**src/rtl/uart_pkg.sv**
```systemverilog
// Shared definitions for the configurable UART receiver: parity modes,
// receiver state encoding and the 3-sample majority vote.
package uart_pkg;

    localparam int PAR_NONE = 0;
    localparam int PAR_ODD  = 1;
    localparam int PAR_EVEN = 2;

    typedef enum logic [2:0] {
        ST_IDLE     = 3'd0,
        ST_START    = 3'd1,
        ST_DATA     = 3'd2,
        ST_PARITY   = 3'd3,
        ST_STOP     = 3'd4,
        ST_COMMIT   = 3'd5,
        ST_BRK_WAIT = 3'd6
    } rx_state_e;

    function automatic logic majority3(input logic [2:0] s);
        return (s[0] & s[1]) | (s[0] & s[2]) | (s[1] & s[2]);
    endfunction

endpackage

```
**src/rtl/uart_rx_sampler.sv**
```systemverilog
// Line front end: 2-flop synchroniser followed by a 3-deep sample history
// whose majority gives a glitch-filtered view of the serial line.
module uart_rx_sampler
    import uart_pkg::*;
(
    input  logic clk,
    input  logic reset_n,
    input  logic rx_i,
    output logic voted_o
);

    logic [1:0] sync_q;
    logic [2:0] hist_q;

    always_ff @(posedge clk) begin
        if (!reset_n) begin
            sync_q <= 2'b11;
            hist_q <= 3'b111;
        end else begin
            sync_q <= {sync_q[0], rx_i};
            hist_q <= {hist_q[1:0], sync_q[1]};
        end
    end

    assign voted_o = majority3(hist_q);

endmodule

```
**src/rtl/uart_rx_cfg.sv**
```systemverilog
// Configurable UART receiver: N data bits, optional parity, 1/2 stop bits,
// majority-voted sampling, error/break flags and a valid/ready output.
module uart_rx_cfg
    import uart_pkg::*;
#(
    parameter int FREQ      = 24_000_000,
    parameter int BAUD_RATE = 9600,
    parameter int DATA_BITS = 8,
    parameter int PARITY    = 0,
    parameter int STOP_BITS = 1
) (
    input  logic                 clk,
    input  logic                 reset_n,
    input  logic                 rx_serial,
    output logic [DATA_BITS-1:0] rx_data,
    output logic                 rx_valid,
    input  logic                 rx_ready,
    output logic                 rx_parity_err,
    output logic                 rx_frame_err,
    output logic                 rx_break,
    output logic                 rx_overrun
);

    localparam int CPB  = FREQ / BAUD_RATE;
    localparam int HALF = CPB / 2;
    localparam int CW   = $clog2(CPB);
    localparam logic [CW-1:0] CNT_LAST = CW'(CPB - 1);
    localparam logic [CW-1:0] CNT_MID  = CW'(HALF - 1);
    localparam logic [3:0]    BIT_LAST = 4'(DATA_BITS - 1);
    localparam logic [3:0]    STP_LAST = 4'(STOP_BITS - 1);

    if (CPB < 8 || DATA_BITS < 5 || DATA_BITS > 9 || PARITY < PAR_NONE ||
        PARITY > PAR_EVEN || (STOP_BITS != 1 && STOP_BITS != 2)) begin : g_param_err
        $error("uart_rx_cfg: illegal parameter combination");
    end

    logic voted;

    uart_rx_sampler u_sampler (
        .clk     (clk),
        .reset_n (reset_n),
        .rx_i    (rx_serial),
        .voted_o (voted)
    );

    rx_state_e              state_q, state_d;
    logic [CW-1:0]          cnt_q, cnt_d;
    logic [3:0]             bit_q, bit_d;
    logic [DATA_BITS-1:0]   shift_q, shift_d;
    logic                   zero_q, zero_d;
    logic                   perr_q, perr_d;
    logic                   ferr_q, ferr_d;
    logic                   brk_q, brk_d;
    logic [DATA_BITS-1:0]   data_q, data_d;
    logic                   valid_q, valid_d;
    logic                   oper_q, oper_d;
    logic                   ofer_q, ofer_d;
    logic                   obrk_q, obrk_d;
    logic                   ovr_q, ovr_d;
    logic                   par_x;

    // XOR of data plus received parity bit: 1 means an odd total of ones
    assign par_x = (^shift_q) ^ voted;

    always_comb begin
        state_d = state_q;
        cnt_d   = cnt_q;
        bit_d   = bit_q;
        shift_d = shift_q;
        zero_d  = zero_q;
        perr_d  = perr_q;
        ferr_d  = ferr_q;
        brk_d   = brk_q;
        data_d  = data_q;
        valid_d = valid_q;
        oper_d  = oper_q;
        ofer_d  = ofer_q;
        obrk_d  = obrk_q;
        ovr_d   = 1'b0;

        if (valid_q && rx_ready) begin
            valid_d = 1'b0;
        end

        case (state_q)
            ST_IDLE: begin
                cnt_d = '0;
                if (!voted) begin
                    state_d = ST_START;
                end
            end
            ST_START: begin
                if (cnt_q == CNT_MID) begin
                    cnt_d = '0;
                    if (voted) begin
                        state_d = ST_IDLE;
                    end else begin
                        state_d = ST_DATA;
                        bit_d   = '0;
                        zero_d  = 1'b1;
                        perr_d  = 1'b0;
                        ferr_d  = 1'b0;
                        brk_d   = 1'b0;
                    end
                end else begin
                    cnt_d = cnt_q + 1'b1;
                end
            end
            ST_DATA: begin
                if (cnt_q == CNT_LAST) begin
                    cnt_d   = '0;
                    shift_d = {voted, shift_q[DATA_BITS-1:1]};
                    zero_d  = zero_q & ~voted;
                    if (bit_q == BIT_LAST) begin
                        bit_d   = '0;
                        state_d = (PARITY != PAR_NONE) ? ST_PARITY : ST_STOP;
                    end else begin
                        bit_d = bit_q + 4'd1;
                    end
                end else begin
                    cnt_d = cnt_q + 1'b1;
                end
            end
            ST_PARITY: begin
                if (cnt_q == CNT_LAST) begin
                    cnt_d   = '0;
                    perr_d  = (PARITY == PAR_ODD) ? ~par_x : par_x;
                    zero_d  = zero_q & ~voted;
                    state_d = ST_STOP;
                end else begin
                    cnt_d = cnt_q + 1'b1;
                end
            end
            ST_STOP: begin
                if (cnt_q == CNT_LAST) begin
                    cnt_d = '0;
                    if (!voted) begin
                        ferr_d = 1'b1;
                    end
                    if (bit_q == STP_LAST) begin
                        brk_d   = zero_q & ~voted;
                        state_d = ST_COMMIT;
                    end else begin
                        bit_d = bit_q + 4'd1;
                    end
                end else begin
                    cnt_d = cnt_q + 1'b1;
                end
            end
            ST_COMMIT: begin
                cnt_d = '0;
                // A same-cycle handshake frees the slot, so the new word is never lost
                if (!valid_q || rx_ready) begin
                    data_d  = shift_q;
                    valid_d = 1'b1;
                    oper_d  = perr_q;
                    ofer_d  = ferr_q;
                    obrk_d  = brk_q;
                end else begin
                    ovr_d = 1'b1;
                end
                state_d = brk_q ? ST_BRK_WAIT : ST_IDLE;
            end
            ST_BRK_WAIT: begin
                if (voted) begin
                    state_d = ST_IDLE;
                end
            end
            default: begin
                state_d = ST_IDLE;
            end
        endcase
    end

    always_ff @(posedge clk) begin
        if (!reset_n) begin
            state_q <= ST_IDLE;
            cnt_q   <= '0;
            bit_q   <= '0;
            data_q  <= '0;
            valid_q <= 1'b0;
            oper_q  <= 1'b0;
            ofer_q  <= 1'b0;
            obrk_q  <= 1'b0;
            ovr_q   <= 1'b0;
        end else begin
            state_q <= state_d;
            cnt_q   <= cnt_d;
            bit_q   <= bit_d;
            data_q  <= data_d;
            valid_q <= valid_d;
            oper_q  <= oper_d;
            ofer_q  <= ofer_d;
            obrk_q  <= obrk_d;
            ovr_q   <= ovr_d;
        end
    end

    // Frame accumulators are reinitialised at every accepted start bit
    always_ff @(posedge clk) begin
        shift_q <= shift_d;
        zero_q  <= zero_d;
        perr_q  <= perr_d;
        ferr_q  <= ferr_d;
        brk_q   <= brk_d;
    end

    assign rx_data       = data_q;
    assign rx_valid      = valid_q;
    assign rx_parity_err = oper_q;
    assign rx_frame_err  = ofer_q;
    assign rx_break      = obrk_q;
    assign rx_overrun    = ovr_q;

endmodule
```
**config.mk**
```make
export PLATFORM = ihp-sg13g2
export DESIGN_NAME = uart_rx_cfg
export DESIGN_NICKNAME = d
export VERILOG_FILES = /design/src/rtl/uart_pkg.sv /design/src/rtl/uart_rx_sampler.sv /design/src/rtl/uart_rx_cfg.sv
export SDC_FILE = /design/constraint.sdc
export NUM_CORES = 1
export LEC_CHECK = 0
export BUFFER_PORTS_ARGS = -buffer_cell sg13g2_buf_2
export CORE_MARGIN = 25
export CORE_UTILIZATION = 54
export DETAILED_ROUTE_END_ITERATION = 16
export PLACE_DENSITY_LB_ADDON = 0.12
export RECOVER_POWER = 50
export SKIP_LAST_GASP = 1
export SLEW_MARGIN = 10
export SYNTH_ARGS = -nofsm -noshare
export SYNTH_HDL_FRONTEND = slang
export SYNTH_SLANG_ARGS = --single-unit
```
**constraint.sdc**
```tcl
create_clock -name clk -period 1.3 [get_ports clk]
set_input_delay 0 -clock clk [delete_from_list [all_inputs] [get_ports clk]]
set_output_delay 0 -clock clk [all_outputs]
set_load 0.05 [all_outputs]
```
# ---- Word level (Yosys, flattened, before mapping)
# Cells that the tools add are included.
# Widths: inputs -> output; s select.
dict set report word_totals {
  regBits 49
  latchBits 0
  ram_bits 0
  romBits 0
  in_bits 4
  output_inout_bits 13
  word_cells 108
  mem_count 0
}
dict set report classes {
  addsub 2
  multipliers 0
  div 0
  order_cmp 0
  eq_ne 21
  shift 0
  n_mux 38
  bitwise_logic 8
  reduce_logical 23
}
# operator count
set ops {}
lappend ops {{$pmux 12 s3} 1}
lappend ops {{$mux 3} 9}
lappend ops {{$mux 12} 2}
lappend ops {{$mux 4} 6}
lappend ops {{$ne 2x2->1 const B} 11}
lappend ops {{$pmux 3 s7} 1}
lappend ops {{$mux 1} 13}
lappend ops {{$add 12x1->12 const B} 1}
lappend ops {{$eq 12x11->1 const B} 1}
lappend ops {{$eq 12x12->1 const B} 1}
lappend ops {{$pmux 4 s3} 1}
lappend ops {{$reduce_and 5->1} 2}
lappend ops {{$eq 3x3->1 const B} 3}
lappend ops {{$pmux 1 s2} 4}
lappend ops {{$reduce_and 4->1} 2}
lappend ops {{$reduce_and 8->1} 1}
lappend ops {{$reduce_xor 8->1} 1}
lappend ops {{$eq 3x2->1 const B} 2}
lappend ops {{$reduce_and 2->1} 3}
lappend ops {{$reduce_and 6->1} 1}
lappend ops {{$reduce_bool 2->1} 3}
lappend ops {{$reduce_bool 3->1} 2}
lappend ops {{$add 4x1->4 const B} 1}
lappend ops {{$and 1x1->1} 4}
lappend ops {{other kinds (14)} 16}

# ---- Longest topological paths before layout
# Gate-level depths: netlist (run 1).
dict set report depth {
  depth_word 8
  ltp_mapped 7
  mapped_depth_nobuf 6
}

# ---- By module
# Synthesis (run 1) repeated with hierarchy kept, for this count alone.
dict set report unflattened {
  hier_cells 299
  hier_area_um2 4893.3
}
# mod n_inst cells_per_inst area_each_um2
set modules_own_cells {}
lappend modules_own_cells {uart_rx_cfg 1 285 4566.7}
lappend modules_own_cells {uart_rx_sampler 1 14 326.6}

# ---- Worst setup path before layout (run 1)
# Ideal clock, no wire load.
dict set report synth_timing {
  path_type {reg2reg}
  start {register cnt_q[2]}
  end {register bit_q[3]}
  setup_time_ns 0.126
  arrival_time_ns 1.278
  required_time_ns 1.174
  path_slack_ns -0.104
  stages_incl_launch_ff 7
  path_buffers 0
  cell_sequence {dfrbpq_1 > nor4_2 > nand3_1 > nor3_2 > a221oi_1 > or4_1 > a21oi_1}
}
dict set report synth_between {
  elab_chain_len 3
  word_cells_on_any_way 6
}
# item line_no
set synth_lines {}
lappend synth_lines {{start, declared} uart_rx_cfg.sv:47} ;# logic [CW-1:0] cnt_q, cnt_d;
lappend synth_lines {{start signal, assigned} uart_rx_cfg.sv:188} ;# cnt_q <= cnt_d;
lappend synth_lines {{$eq 12x12->1 / $eq 12x11->1 (equally long branches)} {uart_rx_cfg.sv:110, uart_rx_cfg.sv:135, uart_rx_cfg.sv:93}}
lappend synth_lines {{$ne 2x2->1 (no source line)} n/a}
lappend synth_lines {{$reduce_and 6->1 (no source line) (*)} n/a}
lappend synth_lines {{end signal, assigned} uart_rx_cfg.sv:189} ;# bit_q <= bit_d;
lappend synth_lines {{end, declared} uart_rx_cfg.sv:48} ;# logic [3:0] bit_q, bit_d;
# Every way passes the cells marked *; elsewhere a longest branch is shown, timed or not.
# A chain may end at the register's enable or synchronous reset.

# ---- Final worst setup path (run 1)
dict set report layout_timing {
  start {register cnt_q[9]}
  end {register bit_q[3]}
}
# The elaborated chain is that of the path after synthesis.

==> impl_metrics.env, run 1 <==
export IMPL_status="complete, but fails checks"
export IMPL_violations="negative setup slack"
export IMPL_slew_violations=0
export IMPL_wl_per_cell_um=19.7
export IMPL_ys_seq_elements=49
export IMPL_yosysTopAreaCellShare_pct=51.3
export IMPL_path_max_fanout=5
export IMPL_drive_gt1_share_pct=14.3
export IMPL_finalWeightedCongestion=0.459
export IMPL_firstDrtPassIters=5
export IMPL_power_switching_mw=0.360
export IMPL_min_period_over_period_pct=102
export IMPL_maxCapViolCount=0
export IMPL_via_per_inst=5.43
export IMPL_drc=0
export IMPL_fmax_ghz=0.754
export IMPL_p_int_mw=2.30
export IMPL_cts_tree="done"
export IMPL_cts_inserted_buffers=9
export IMPL_detail_route_antenna_nets=0
export IMPL_numPlacedInstances=372
export IMPL_setup_slack_ns=-0.0256
export IMPL_h_tree_depth=3
export IMPL_holdPathStages=1
export IMPL_combPwrFrac_pct=1.6
export IMPL_clock_sinks=49
export IMPL_rr_worst_depth=8
export IMPL_fanout_violations=0
export IMPL_finalCriticalPeriod_ns=1.33
export IMPL_synth_area_top_cells="dfrbpq_1 (51%), a21oi_1 (6.6%), nor2_1 (4.5%)"
export IMPL_yosys_warnings=1
export IMPL_timing_rr_start="cnt_q[9]"
export IMPL_reg2reg_slack_ns=-0.03
export IMPL_antenna_found_initial=0
export IMPL_fp_coreArea_mm2=0.00840
export IMPL_p_total_mw=2.66
export IMPL_rsz0062_at_grt="yes"
export IMPL_track_usage_pct=5.75
export IMPL_ys_types=35
export IMPL_worstSkewPairLatency_ns=0.23
export IMPL_hp_start="u_sampler.sync_q[1]"
export IMPL_worst_endpoint_arrival_ns=1.44
export IMPL_path_clk_slew_ns=0.05
export IMPL_worstMarginPinSlew_ns=0.227
export IMPL_clock_power_share_pct=22.6
export IMPL_pwr_share_seq_pct=75.8
export IMPL_core_rowCount=24
export IMPL_ios=17
export IMPL_critPathLaunchType="register"
export IMPL_path_class="register to register"
export IMPL_antennaDiodeCount=0
export IMPL_numPortBuffers=16
export IMPL_yosys_area_top_type="dfrbpq_1"
export IMPL_switching_share_pct=13.5
export IMPL_grt_pass1_wl_mm=13.3
export IMPL_hpwl_mm=6.21
export IMPL_clk_path_buf_depth=2
export IMPL_grt_max_degree=9
export IMPL_setup_viol=4
export IMPL_grt_pass1_vias=2307
export IMPL_min_path_type="register to register"
export IMPL_stdcell_count=407
export IMPL_whs_endpoint="u_sampler.hist_q[0]"
export IMPL_routed_wl_mm=8.02
export IMPL_taps=0
export IMPL_synthToLayoutAreaGrowth_pct=23.5
export IMPL_vias=2212
export IMPL_syn_instance_count=284
export IMPL_syn_cell_area_mm2=0.00468
export IMPL_grt_overflow=0
export IMPL_syn_area_per_cell_um2=16.5
export IMPL_die_y_um=143
export IMPL_irDropWorstVdd_mv=5.33
export IMPL_slew_limit_headroom_pct=91.0
export IMPL_cp_data_required_time_ns=1.42
export IMPL_fp_dieW_um=143
export IMPL_hold_viol_final=0
export IMPL_nets=406
export IMPL_seq_area_frac_synth_pct=51.3
export IMPL_floorplan_initialDensity_pct=55.7
export IMPL_powerDensity_mw_per_mm2=460
export IMPL_cp_end_kind="register"
export IMPL_leakage_nw=187
export IMPL_cts_root_buf="buf_4"
export IMPL_dieArea_mm2=0.0205
export IMPL_drt_iter0_drc=150
export IMPL_skew_ns=0.00359
export IMPL_reg2reg_to="bit_q[3]"
synth_stat cells:
cell type  count
a21o_1         3
a21oi_1       34
a221oi_1       2
a22oi_1        3
and2_1         3
and2_2         2
and3_1         3
and4_1         3
buf_1          8
buf_2          1
dfrbpq_1      49
inv_1         10
inv_2          2
mux2_1         1
mux2_2         8
nand2_1       26
nand2_2        1
nand2b_1      21
nand3_1       10
nand3b_1       2
nand4_1        7
nor2_1        29
nor2_2         1
nor2b_1        7
nor2b_2        1
nor3_1         5
nor3_2         1
nor4_1         4
nor4_2         1
o21ai_1       17
or3_1          1
or4_1          1
tiehi          1
xnor2_1       12
xor2_1         4
worst max path at each step:
stage / from / end / slack, ns / depth (start not counted)
finish: cnt_q[9] / bit_q[3] / -0.03 / 8
global route: cnt_q[9] / brk_q / -0.10 / 8
CTS: cnt_q[3] / bit_q[3] / -0.008 / 8
detailed placement: cnt_q[9] / bit_q[3] / -0.07 / 6
global placement: cnt_q[9] / state_q[0] / -0.04 / 7
floorplan: cnt_q[3] / bit_q[3] / -0.05 / 6
power by group through the flow:
| stage | Clock [mW] | Sequential [mW] | Combinational [mW] |
|---|---|---|---|
| after global routing | 0.690 | 2.01 | 0.0501 |
| after CTS | 0.622 | 2.02 | 0.0405 |
| after global placement | 0 | 2.05 | 0.0329 |
| after floorplan | 0 | 2.05 | 0.0244 |
| after detailed placement | 0 | 2.05 | 0.0333 |
| final | 0.601 | 2.02 | 0.0430 |
metrics by stage:
stage               setup slack [ns]  area [µm²]  hold WS (ns)  TNS (ns)  utilization [%]
global route                  -0.105        5780         0.281    -0.992             68.8
global placement             -0.0388        5370         0.160   -0.0725             63.9
detailed placement           -0.0741        5370         0.174    -0.249             63.9
floorplan                    -0.0534        5030        0.0968   -0.0534                -
CTS                         -0.00772        5660         0.272  -0.00772             67.4
finish                       -0.0256        5780         0.269   -0.0533             68.8
final cells by class:
class                      instances  area [µm²]
fill                             422        2620
sequential                        49        2410
multi-input combinational        213        2210
timing repair buffer              68         570
tie                               49         356
clock buffer                       9         131
inverter                          12        68.9
clock inverter                     7        38.1
registers in the layout (all words and copies together), names as in the netlist, 2 cells and up:
signal            cells
rx_data               8
cnt_q                12
u_sampler.hist_q      3
shift_q               8
u_sampler.sync_q      2
state_q               3
bit_q                 4
what timing repair did:
item                       CTS  global route
setup endpoints to repair    7            29
resized for setup            4            17
hold buffers                 4             0
setup buffers                4            11
pin swaps                    7            17
hold endpoints to repair     7             0
worst max-delay path, cell delays in order, from the launching register on:
cell and delay (ns):
dfrbpq_2 0.19, nor4_2 0.23, nand4_1 0.21, nor3_2 0.13, a221oi_1 0.10, buf_2 0.12
buf_1 0.08, o21ai_1 0.09, a21oi_1 0.07
layout by cell type, fill, tap and decap left out, drive strengths merged, types with 5 or more instances in the layout:
| cell | instances |
|---|---|
| a21oi | 34 |
| dfrbpq | 49 |
| nand2 | 27 |
| nor4 | 5 |
| o21ai | 17 |
| tiehi | 49 |
| mux2 | 9 |
| xnor2 | 12 |
| nand3 | 10 |
| nand4 | 7 |
| nor2 | 30 |
| buf | 73 |
| inv | 19 |
| nor3 | 6 |
| and2 | 5 |
| nor2b | 8 |
| nand2b | 21 |
per-layer routing:
layer	share of wire (%)	global-route usage, %	routed length, µm
Metal5	0	0	0
Metal4	2.5	0	199
Metal3	44	9.06	3510
Metal2	54	14.6	4320
cells by family (layout without fill, tap and decap cells):
kind of cell	after synthesis	after routing	synth area share, %
and+or+nand+nor	129	129	24.9
muxes	9	9	3.80
AOI/OAI and AO/OA	59	59	12.0
DFF	49	49	51.3
other	1	49	0.155
buffers and inverters	21	96	2.91
xor gates and xnor gates	16	16	4.96
(Power assumes the default switching activity.)
==> run 2: changes to the inputs <==
--- a/config.mk
+++ b/config.mk
@@ -7,7 +7,8 @@
 export LEC_CHECK = 0
 export BUFFER_PORTS_ARGS = -buffer_cell sg13g2_buf_2
 export CORE_MARGIN = 25
-export CORE_UTILIZATION = 54
+export CORE_UTILIZATION = 55
+export CTS_BUF_LIST = sg13g2_buf_2 sg13g2_buf_4 sg13g2_buf_8
 export DETAILED_ROUTE_END_ITERATION = 16
 export PLACE_DENSITY_LB_ADDON = 0.12
 export RECOVER_POWER = 50
@@ -16,3 +17,4 @@
 export SYNTH_ARGS = -nofsm -noshare
 export SYNTH_HDL_FRONTEND = slang
 export SYNTH_SLANG_ARGS = --single-unit
+export TNS_END_PERCENT = 5
==> impl_metrics.env, run 2 (synthesis gave the netlist of run 1 again) <==
export IMPL_path_class="register to register"
export IMPL_grt_pass1_wl_mm=13.3
export IMPL_numPlacedInstances=378
export IMPL_ios=17
export IMPL_holdWs_ns=0.0486
export IMPL_path_clk_slew_ns=0.05
export IMPL_cts_root_buf="buf_4"
export IMPL_die_y_um=142
export IMPL_antennaDiodeCount=0
export IMPL_wl_per_cell_um=19.6
export IMPL_slew_limit_headroom_pct=90.9
export IMPL_drt_iter0_drc=211
export IMPL_routed_wl_mm=7.80
export IMPL_grt_max_degree=9
export IMPL_irDropWorstVdd_mv=3.75
export IMPL_power_switching_mw=0.377
export IMPL_slowest_stage="nor4_2"
export IMPL_largest_register_ffs=12
export IMPL_path_max_fanout=4
export IMPL_final_common_cell="tiehi"
export IMPL_drc=0
export IMPL_via_per_inst=5.57
export IMPL_p_total_mw=2.68
export IMPL_hp_start="reset_n"
export IMPL_stdcell_count=398
export IMPL_core_rowCount=24
export IMPL_switching_share_pct=14.1
export IMPL_synthToLayoutAreaGrowth_pct=20.3
export IMPL_cp_slowest_stage_delay_ns=0.21
export IMPL_violations="negative setup slack"
export IMPL_crit_path_cell_trace="nor4_2 -> nand3_1 -> buf_1 -> nor2_2 -> buf_2 -> nand3_1 -> a21oi_1 -> mux2_1"
export IMPL_final_cell_area_mm2=0.00563
export IMPL_dr_wl_metal3_mm=3.40
export IMPL_drive_gt1_share_pct=11.3
export IMPL_fp_coreArea_mm2=0.00832
export IMPL_leakage_nw=185
export IMPL_dpl_cell_area_mm2=0.00540
export IMPL_clock_power_share_pct=23.1
export IMPL_p_int_mw=2.30
export IMPL_status="complete, but fails checks"
export IMPL_whs_endpoint="rx_break"
export IMPL_floorplan_initialDensity_pct=56.3
export IMPL_wl_metal2_mm=4.15
export IMPL_hold_viol_final=0
export IMPL_cts_inserted_buffers=9
export IMPL_pre_cts_ws_ns=-0.0370
export IMPL_grt_overflow=0
export IMPL_nets=397
export IMPL_track_usage_pct=5.76
export IMPL_fmax_ghz=0.757
export IMPL_min_period_over_period_pct=102
export IMPL_timing_rr_start="cnt_q[9]"
export IMPL_regMostFlops="cnt_q"
export IMPL_hpwl_mm=6.02
export IMPL_setup_slack_ns=-0.0213
export IMPL_cp_data_required_time_ns=1.42
export IMPL_metal4_wirelength_um=250
export IMPL_skew_ns=0.00989
export IMPL_clk_path_buf_depth=2
export IMPL_numPortBuffers=16
export IMPL_min_path_type="input pin to register"
export IMPL_slew_violations=0
export IMPL_rr_worst_depth=8
export IMPL_cpMostUsedCell="nand3_1"
export IMPL_worst_endpoint_arrival_ns=1.44
export IMPL_startpoint="cnt_q[9]"
export IMPL_detail_route_antenna_nets=0
export IMPL_maxCapViolCount=0
export IMPL_h_tree_depth=3
export IMPL_critPathLaunchType="register"
export IMPL_worstSkewPairLatency_ns=0.24
export IMPL_finalCriticalPeriod_ns=1.32
export IMPL_final_core_util_pct=67.7
export IMPL_rsz0062_at_grt="yes"
export IMPL_clock_sinks=49
export IMPL_taps=0
export IMPL_cts_tree="done"
export IMPL_cp_end_kind="register"
export IMPL_antenna_found_initial=0
export IMPL_powerDensity_mw_per_mm2=475
export IMPL_setup_viol=7
export IMPL_combPwrFrac_pct=1.5
export IMPL_holdPathStages=3
export IMPL_vias=2217
export IMPL_reg2reg_to="brk_q"
export IMPL_fin_setup_tns_ns=-0.0840
export IMPL_fanout_violations=0
export IMPL_layout_common_cells="tiehi (49), dfrbpq_1 (47), buf_1 (44)"
export IMPL_grt_pass1_vias=2290
export IMPL_pwr_share_seq_pct=75.4
export IMPL_firstDrtPassIters=4
export IMPL_finalWeightedCongestion=0.490
export IMPL_reg2reg_slack_ns=-0.02
export IMPL_dieArea_mm2=0.0202
export IMPL_worstMarginPinSlew_ns=0.229
export IMPL_fp_dieW_um=142
[run 2: final cells by class]
cell class                 instances  area [µm²]
multi-input combinational        213        2160
clock inverter                     7        38.1
timing repair buffer              59         470
tie                               49         356
fill                             445        2690
clock buffer                       9         131
inverter                          12        68.9
sequential                        49        2400
[run 2: worst max-delay path by stage]
stage	endpoint
floorplan	bit_q[3]
global placement	brk_q
detailed placement	bit_q[2]
CTS	bit_q[2]
global route	cnt_q[2]
finish	brk_q
[run 2: per-layer routing]
layer   GRT usage [%]  share of wire, %
Metal4              0               3.2
Metal2           15.1                53
Metal5              0                 0
Metal3           8.75                44
[run 2: power groups by stage]
stage / Combinational (mW) / Sequential, mW / Clock, mW
2_1_floorplan: 0.0244 / 2.05 / 0
3_3_place_gp: 0.0331 / 2.05 / 0
3_5_place_dp: 0.0331 / 2.05 / 0
4_1_cts: 0.0369 / 2.02 / 0.643
5_1_grt: 0.0458 / 2.01 / 0.712
6_report: 0.0394 / 2.02 / 0.619
[run 2: what timing repair did]
item                       4_1_cts  5_1_grt
hold endpoints to repair         3        0
setup buffers                    2        0
cloned                           0        0
hold buffers                     2        0
gates resized for setup          4        4
setup endpoints to repair        5       29
pin swaps                        4        6
[run 2: worst max-delay path: cells and delay by family, from the launching register on]
| kind | cells | cell delay [ns] |
|---|---|---|
| DFF | 1 | 0.19 |
| AOI/OAI and AO/OA | 1 | 0.11 |
| muxes | 1 | 0.17 |
| buffers and inverters | 2 | 0.22 |
| and+or+nand+nor | 4 | 0.51 |
==> run 3: changes to the inputs <==
--- a/config.mk
+++ b/config.mk
@@ -10,7 +10,7 @@
 export CORE_UTILIZATION = 55
 export CTS_BUF_LIST = sg13g2_buf_2 sg13g2_buf_4 sg13g2_buf_8
 export DETAILED_ROUTE_END_ITERATION = 16
-export PLACE_DENSITY_LB_ADDON = 0.12
+export PLACE_DENSITY = 0.79
 export RECOVER_POWER = 50
 export SKIP_LAST_GASP = 1
 export SLEW_MARGIN = 10
==> impl_metrics.env, run 3 (synthesis gave the netlist of run 1 again) <==
export IMPL_rsz0062_at_grt="yes"
export IMPL_numPortBuffers=16
export IMPL_fillers=423
export IMPL_regMostFlops="cnt_q"
export IMPL_nets=402
export IMPL_hp_start="u_sampler.sync_q[1]"
export IMPL_switching_share_pct=13.9
export IMPL_path_max_fanout=4
export IMPL_grt_pass1_vias=2217
export IMPL_hold_viol_final=0
export IMPL_detail_route_antenna_nets=0
export IMPL_worst_endpoint_arrival_ns=1.45
export IMPL_dpl_cell_area_mm2=0.00541
export IMPL_fanout_violations=0
export IMPL_cp_end_kind="register"
export IMPL_min_period_over_period_pct=103
export IMPL_drt_iter0_drc=160
export IMPL_maxCapViolCount=0
export IMPL_clock_power_share_pct=22.9
export IMPL_cts_root_buf="buf_4"
export IMPL_via_per_inst=5.54
export IMPL_h_tree_depth=3
export IMPL_fin_setup_tns_ns=-0.0672
export IMPL_drc=0
export IMPL_fp_coreArea_mm2=0.00832
export IMPL_grt_max_degree=9
export IMPL_cts_tree="done"
export IMPL_fp_dieW_um=142
export IMPL_fmax_ghz=0.750
export IMPL_cts_inserted_buffers=9
export IMPL_floorplan_initialDensity_pct=56.3
export IMPL_startpoint="cnt_q[9]"
export IMPL_largest_register_ffs=12
export IMPL_reg2reg_to="brk_q"
export IMPL_p_int_mw=2.30
export IMPL_die_y_um=142
export IMPL_slew_limit_headroom_pct=90.8
export IMPL_drive_gt1_share_pct=12.4
export IMPL_setup_viol=4
export IMPL_status="complete, but fails checks"
export IMPL_reg2reg_slack_ns=-0.03
export IMPL_timing_rr_start="cnt_q[9]"
export IMPL_antenna_found_initial=0
export IMPL_min_path_type="register to register"
export IMPL_clock_sinks=49
export IMPL_ios=17
export IMPL_holdWs_ns=0.274
export IMPL_antennaDiodeCount=0
export IMPL_dieArea_mm2=0.0202
export IMPL_rr_worst_depth=7
export IMPL_pre_cts_ws_ns=-0.00721
export IMPL_final_common_cell="tiehi"
export IMPL_routed_wl_mm=8.01
export IMPL_slew_violations=0
export IMPL_path_clk_slew_ns=0.05
export IMPL_grt_overflow=0
export IMPL_power_switching_mw=0.370
export IMPL_critPathLaunchType="register"
export IMPL_worstSkewPairLatency_ns=0.24
export IMPL_irDropWorstVdd_mv=3.00
export IMPL_pwr_share_seq_pct=75.5
export IMPL_leakage_nw=186
export IMPL_firstDrtPassIters=4
export IMPL_finalCriticalPeriod_ns=1.33
export IMPL_vias=2231
export IMPL_hpwl_mm=6.15
export IMPL_combPwrFrac_pct=1.6
export IMPL_grt_pass1_wl_mm=13.0
export IMPL_finalWeightedCongestion=0.492
export IMPL_setup_slack_ns=-0.0335
export IMPL_whs_endpoint="u_sampler.hist_q[0]"
export IMPL_track_usage_pct=5.71
export IMPL_worstMarginPinSlew_ns=0.231
export IMPL_final_cell_area_mm2=0.00571
export IMPL_cp_data_required_time_ns=1.42
export IMPL_core_rowCount=24
export IMPL_violations="negative setup slack"
export IMPL_holdPathStages=1
export IMPL_synthToLayoutAreaGrowth_pct=21.9
export IMPL_stdcell_count=403
export IMPL_wl_per_cell_um=19.9
export IMPL_clk_path_buf_depth=2
export IMPL_taps=0
export IMPL_numPlacedInstances=378
export IMPL_powerDensity_mw_per_mm2=468
export IMPL_path_class="register to register"
export IMPL_layout_common_cells="tiehi (49), dfrbpq_1 (47), buf_1 (44)"
export IMPL_skew_ns=0.0114
-- run 3: cell types whose count changed in the layout (fill, tap and decap cells not counted), sizes merged --
cell / delta
dlygate4sd3: +2
buf: +3
-- run 3: metal layers --
metal / up-vias / wire length, µm / global-route usage [%]
Metal5: - / 0 / 0
Metal4: 0 / 362 / 0
Metal3: 60 / 3330 / 8.23
Metal2: 973 / 4320 / 15.5
Metal1: 1198 / - / -
-- run 3: power groups by stage --
stage	combinational, mW	clock (mW)	sequential, mW
2_1_floorplan	0.0244	0	2.05
3_3_place_gp	0.0325	0	2.05
3_5_place_dp	0.0330	0	2.05
4_1_cts	0.0402	0.627	2.02
5_1_grt	0.0495	0.701	2.01
6_report	0.0423	0.612	2.02
-- run 3: how the worst max path moves through the flow --
| stage | depth (start not counted) | end |
|---|---|---|
| floorplan | 6 | bit_q[3] |
| global placement | 7 | brk_q |
| CTS | 7 | state_q[0] |
| finish | 7 | brk_q |
| global route | 7 | brk_q |
| detailed placement | 7 | brk_q |
-- run 3: layout make-up --
type / count / area [µm²] / area share, %
inverter: 12 / 68.9 / 1.21
multi-input combinational: 213 / 2170 / 38.1
clock inverter: 7 / 38.1 / 0.668
tie: 49 / 356 / 6.23
clock buffer: 9 / 131 / 2.29
timing repair buffer: 64 / 535 / 9.38
sequential: 49 / 2400 / 42.1
-- run 3: metrics by stage --
| stage | utilization, % | power (mW) |
|---|---|---|
| 2_1_floorplan | - | 2.07 |
| 3_3_place_gp | 65.0 | 2.08 |
| 3_5_place_dp | 65.0 | 2.08 |
| 4_1_cts | 67.9 | 2.68 |
| 5_1_grt | 68.6 | 2.76 |
| 6_report | 68.6 | 2.67 |
-- run 3: critical path: stages (launching register included) --
cell and delay [ns]:
dfrbpq_2 0.19, nor4_2 0.22, nand4_1 0.23, nor3_2 0.15, buf_2 0.12, nand2_2 0.07
a21oi_2 0.08, mux2_1 0.16
-- run 3: timing repair --
item / CTS / global route
hold buffers: 4 / 0
gates resized for setup: 0 / 10
endpoints found under the setup margin: 3 / 29
pin swaps: 3 / 12
endpoints found under the hold margin: 7 / 0
setup buffers: 1 / 4
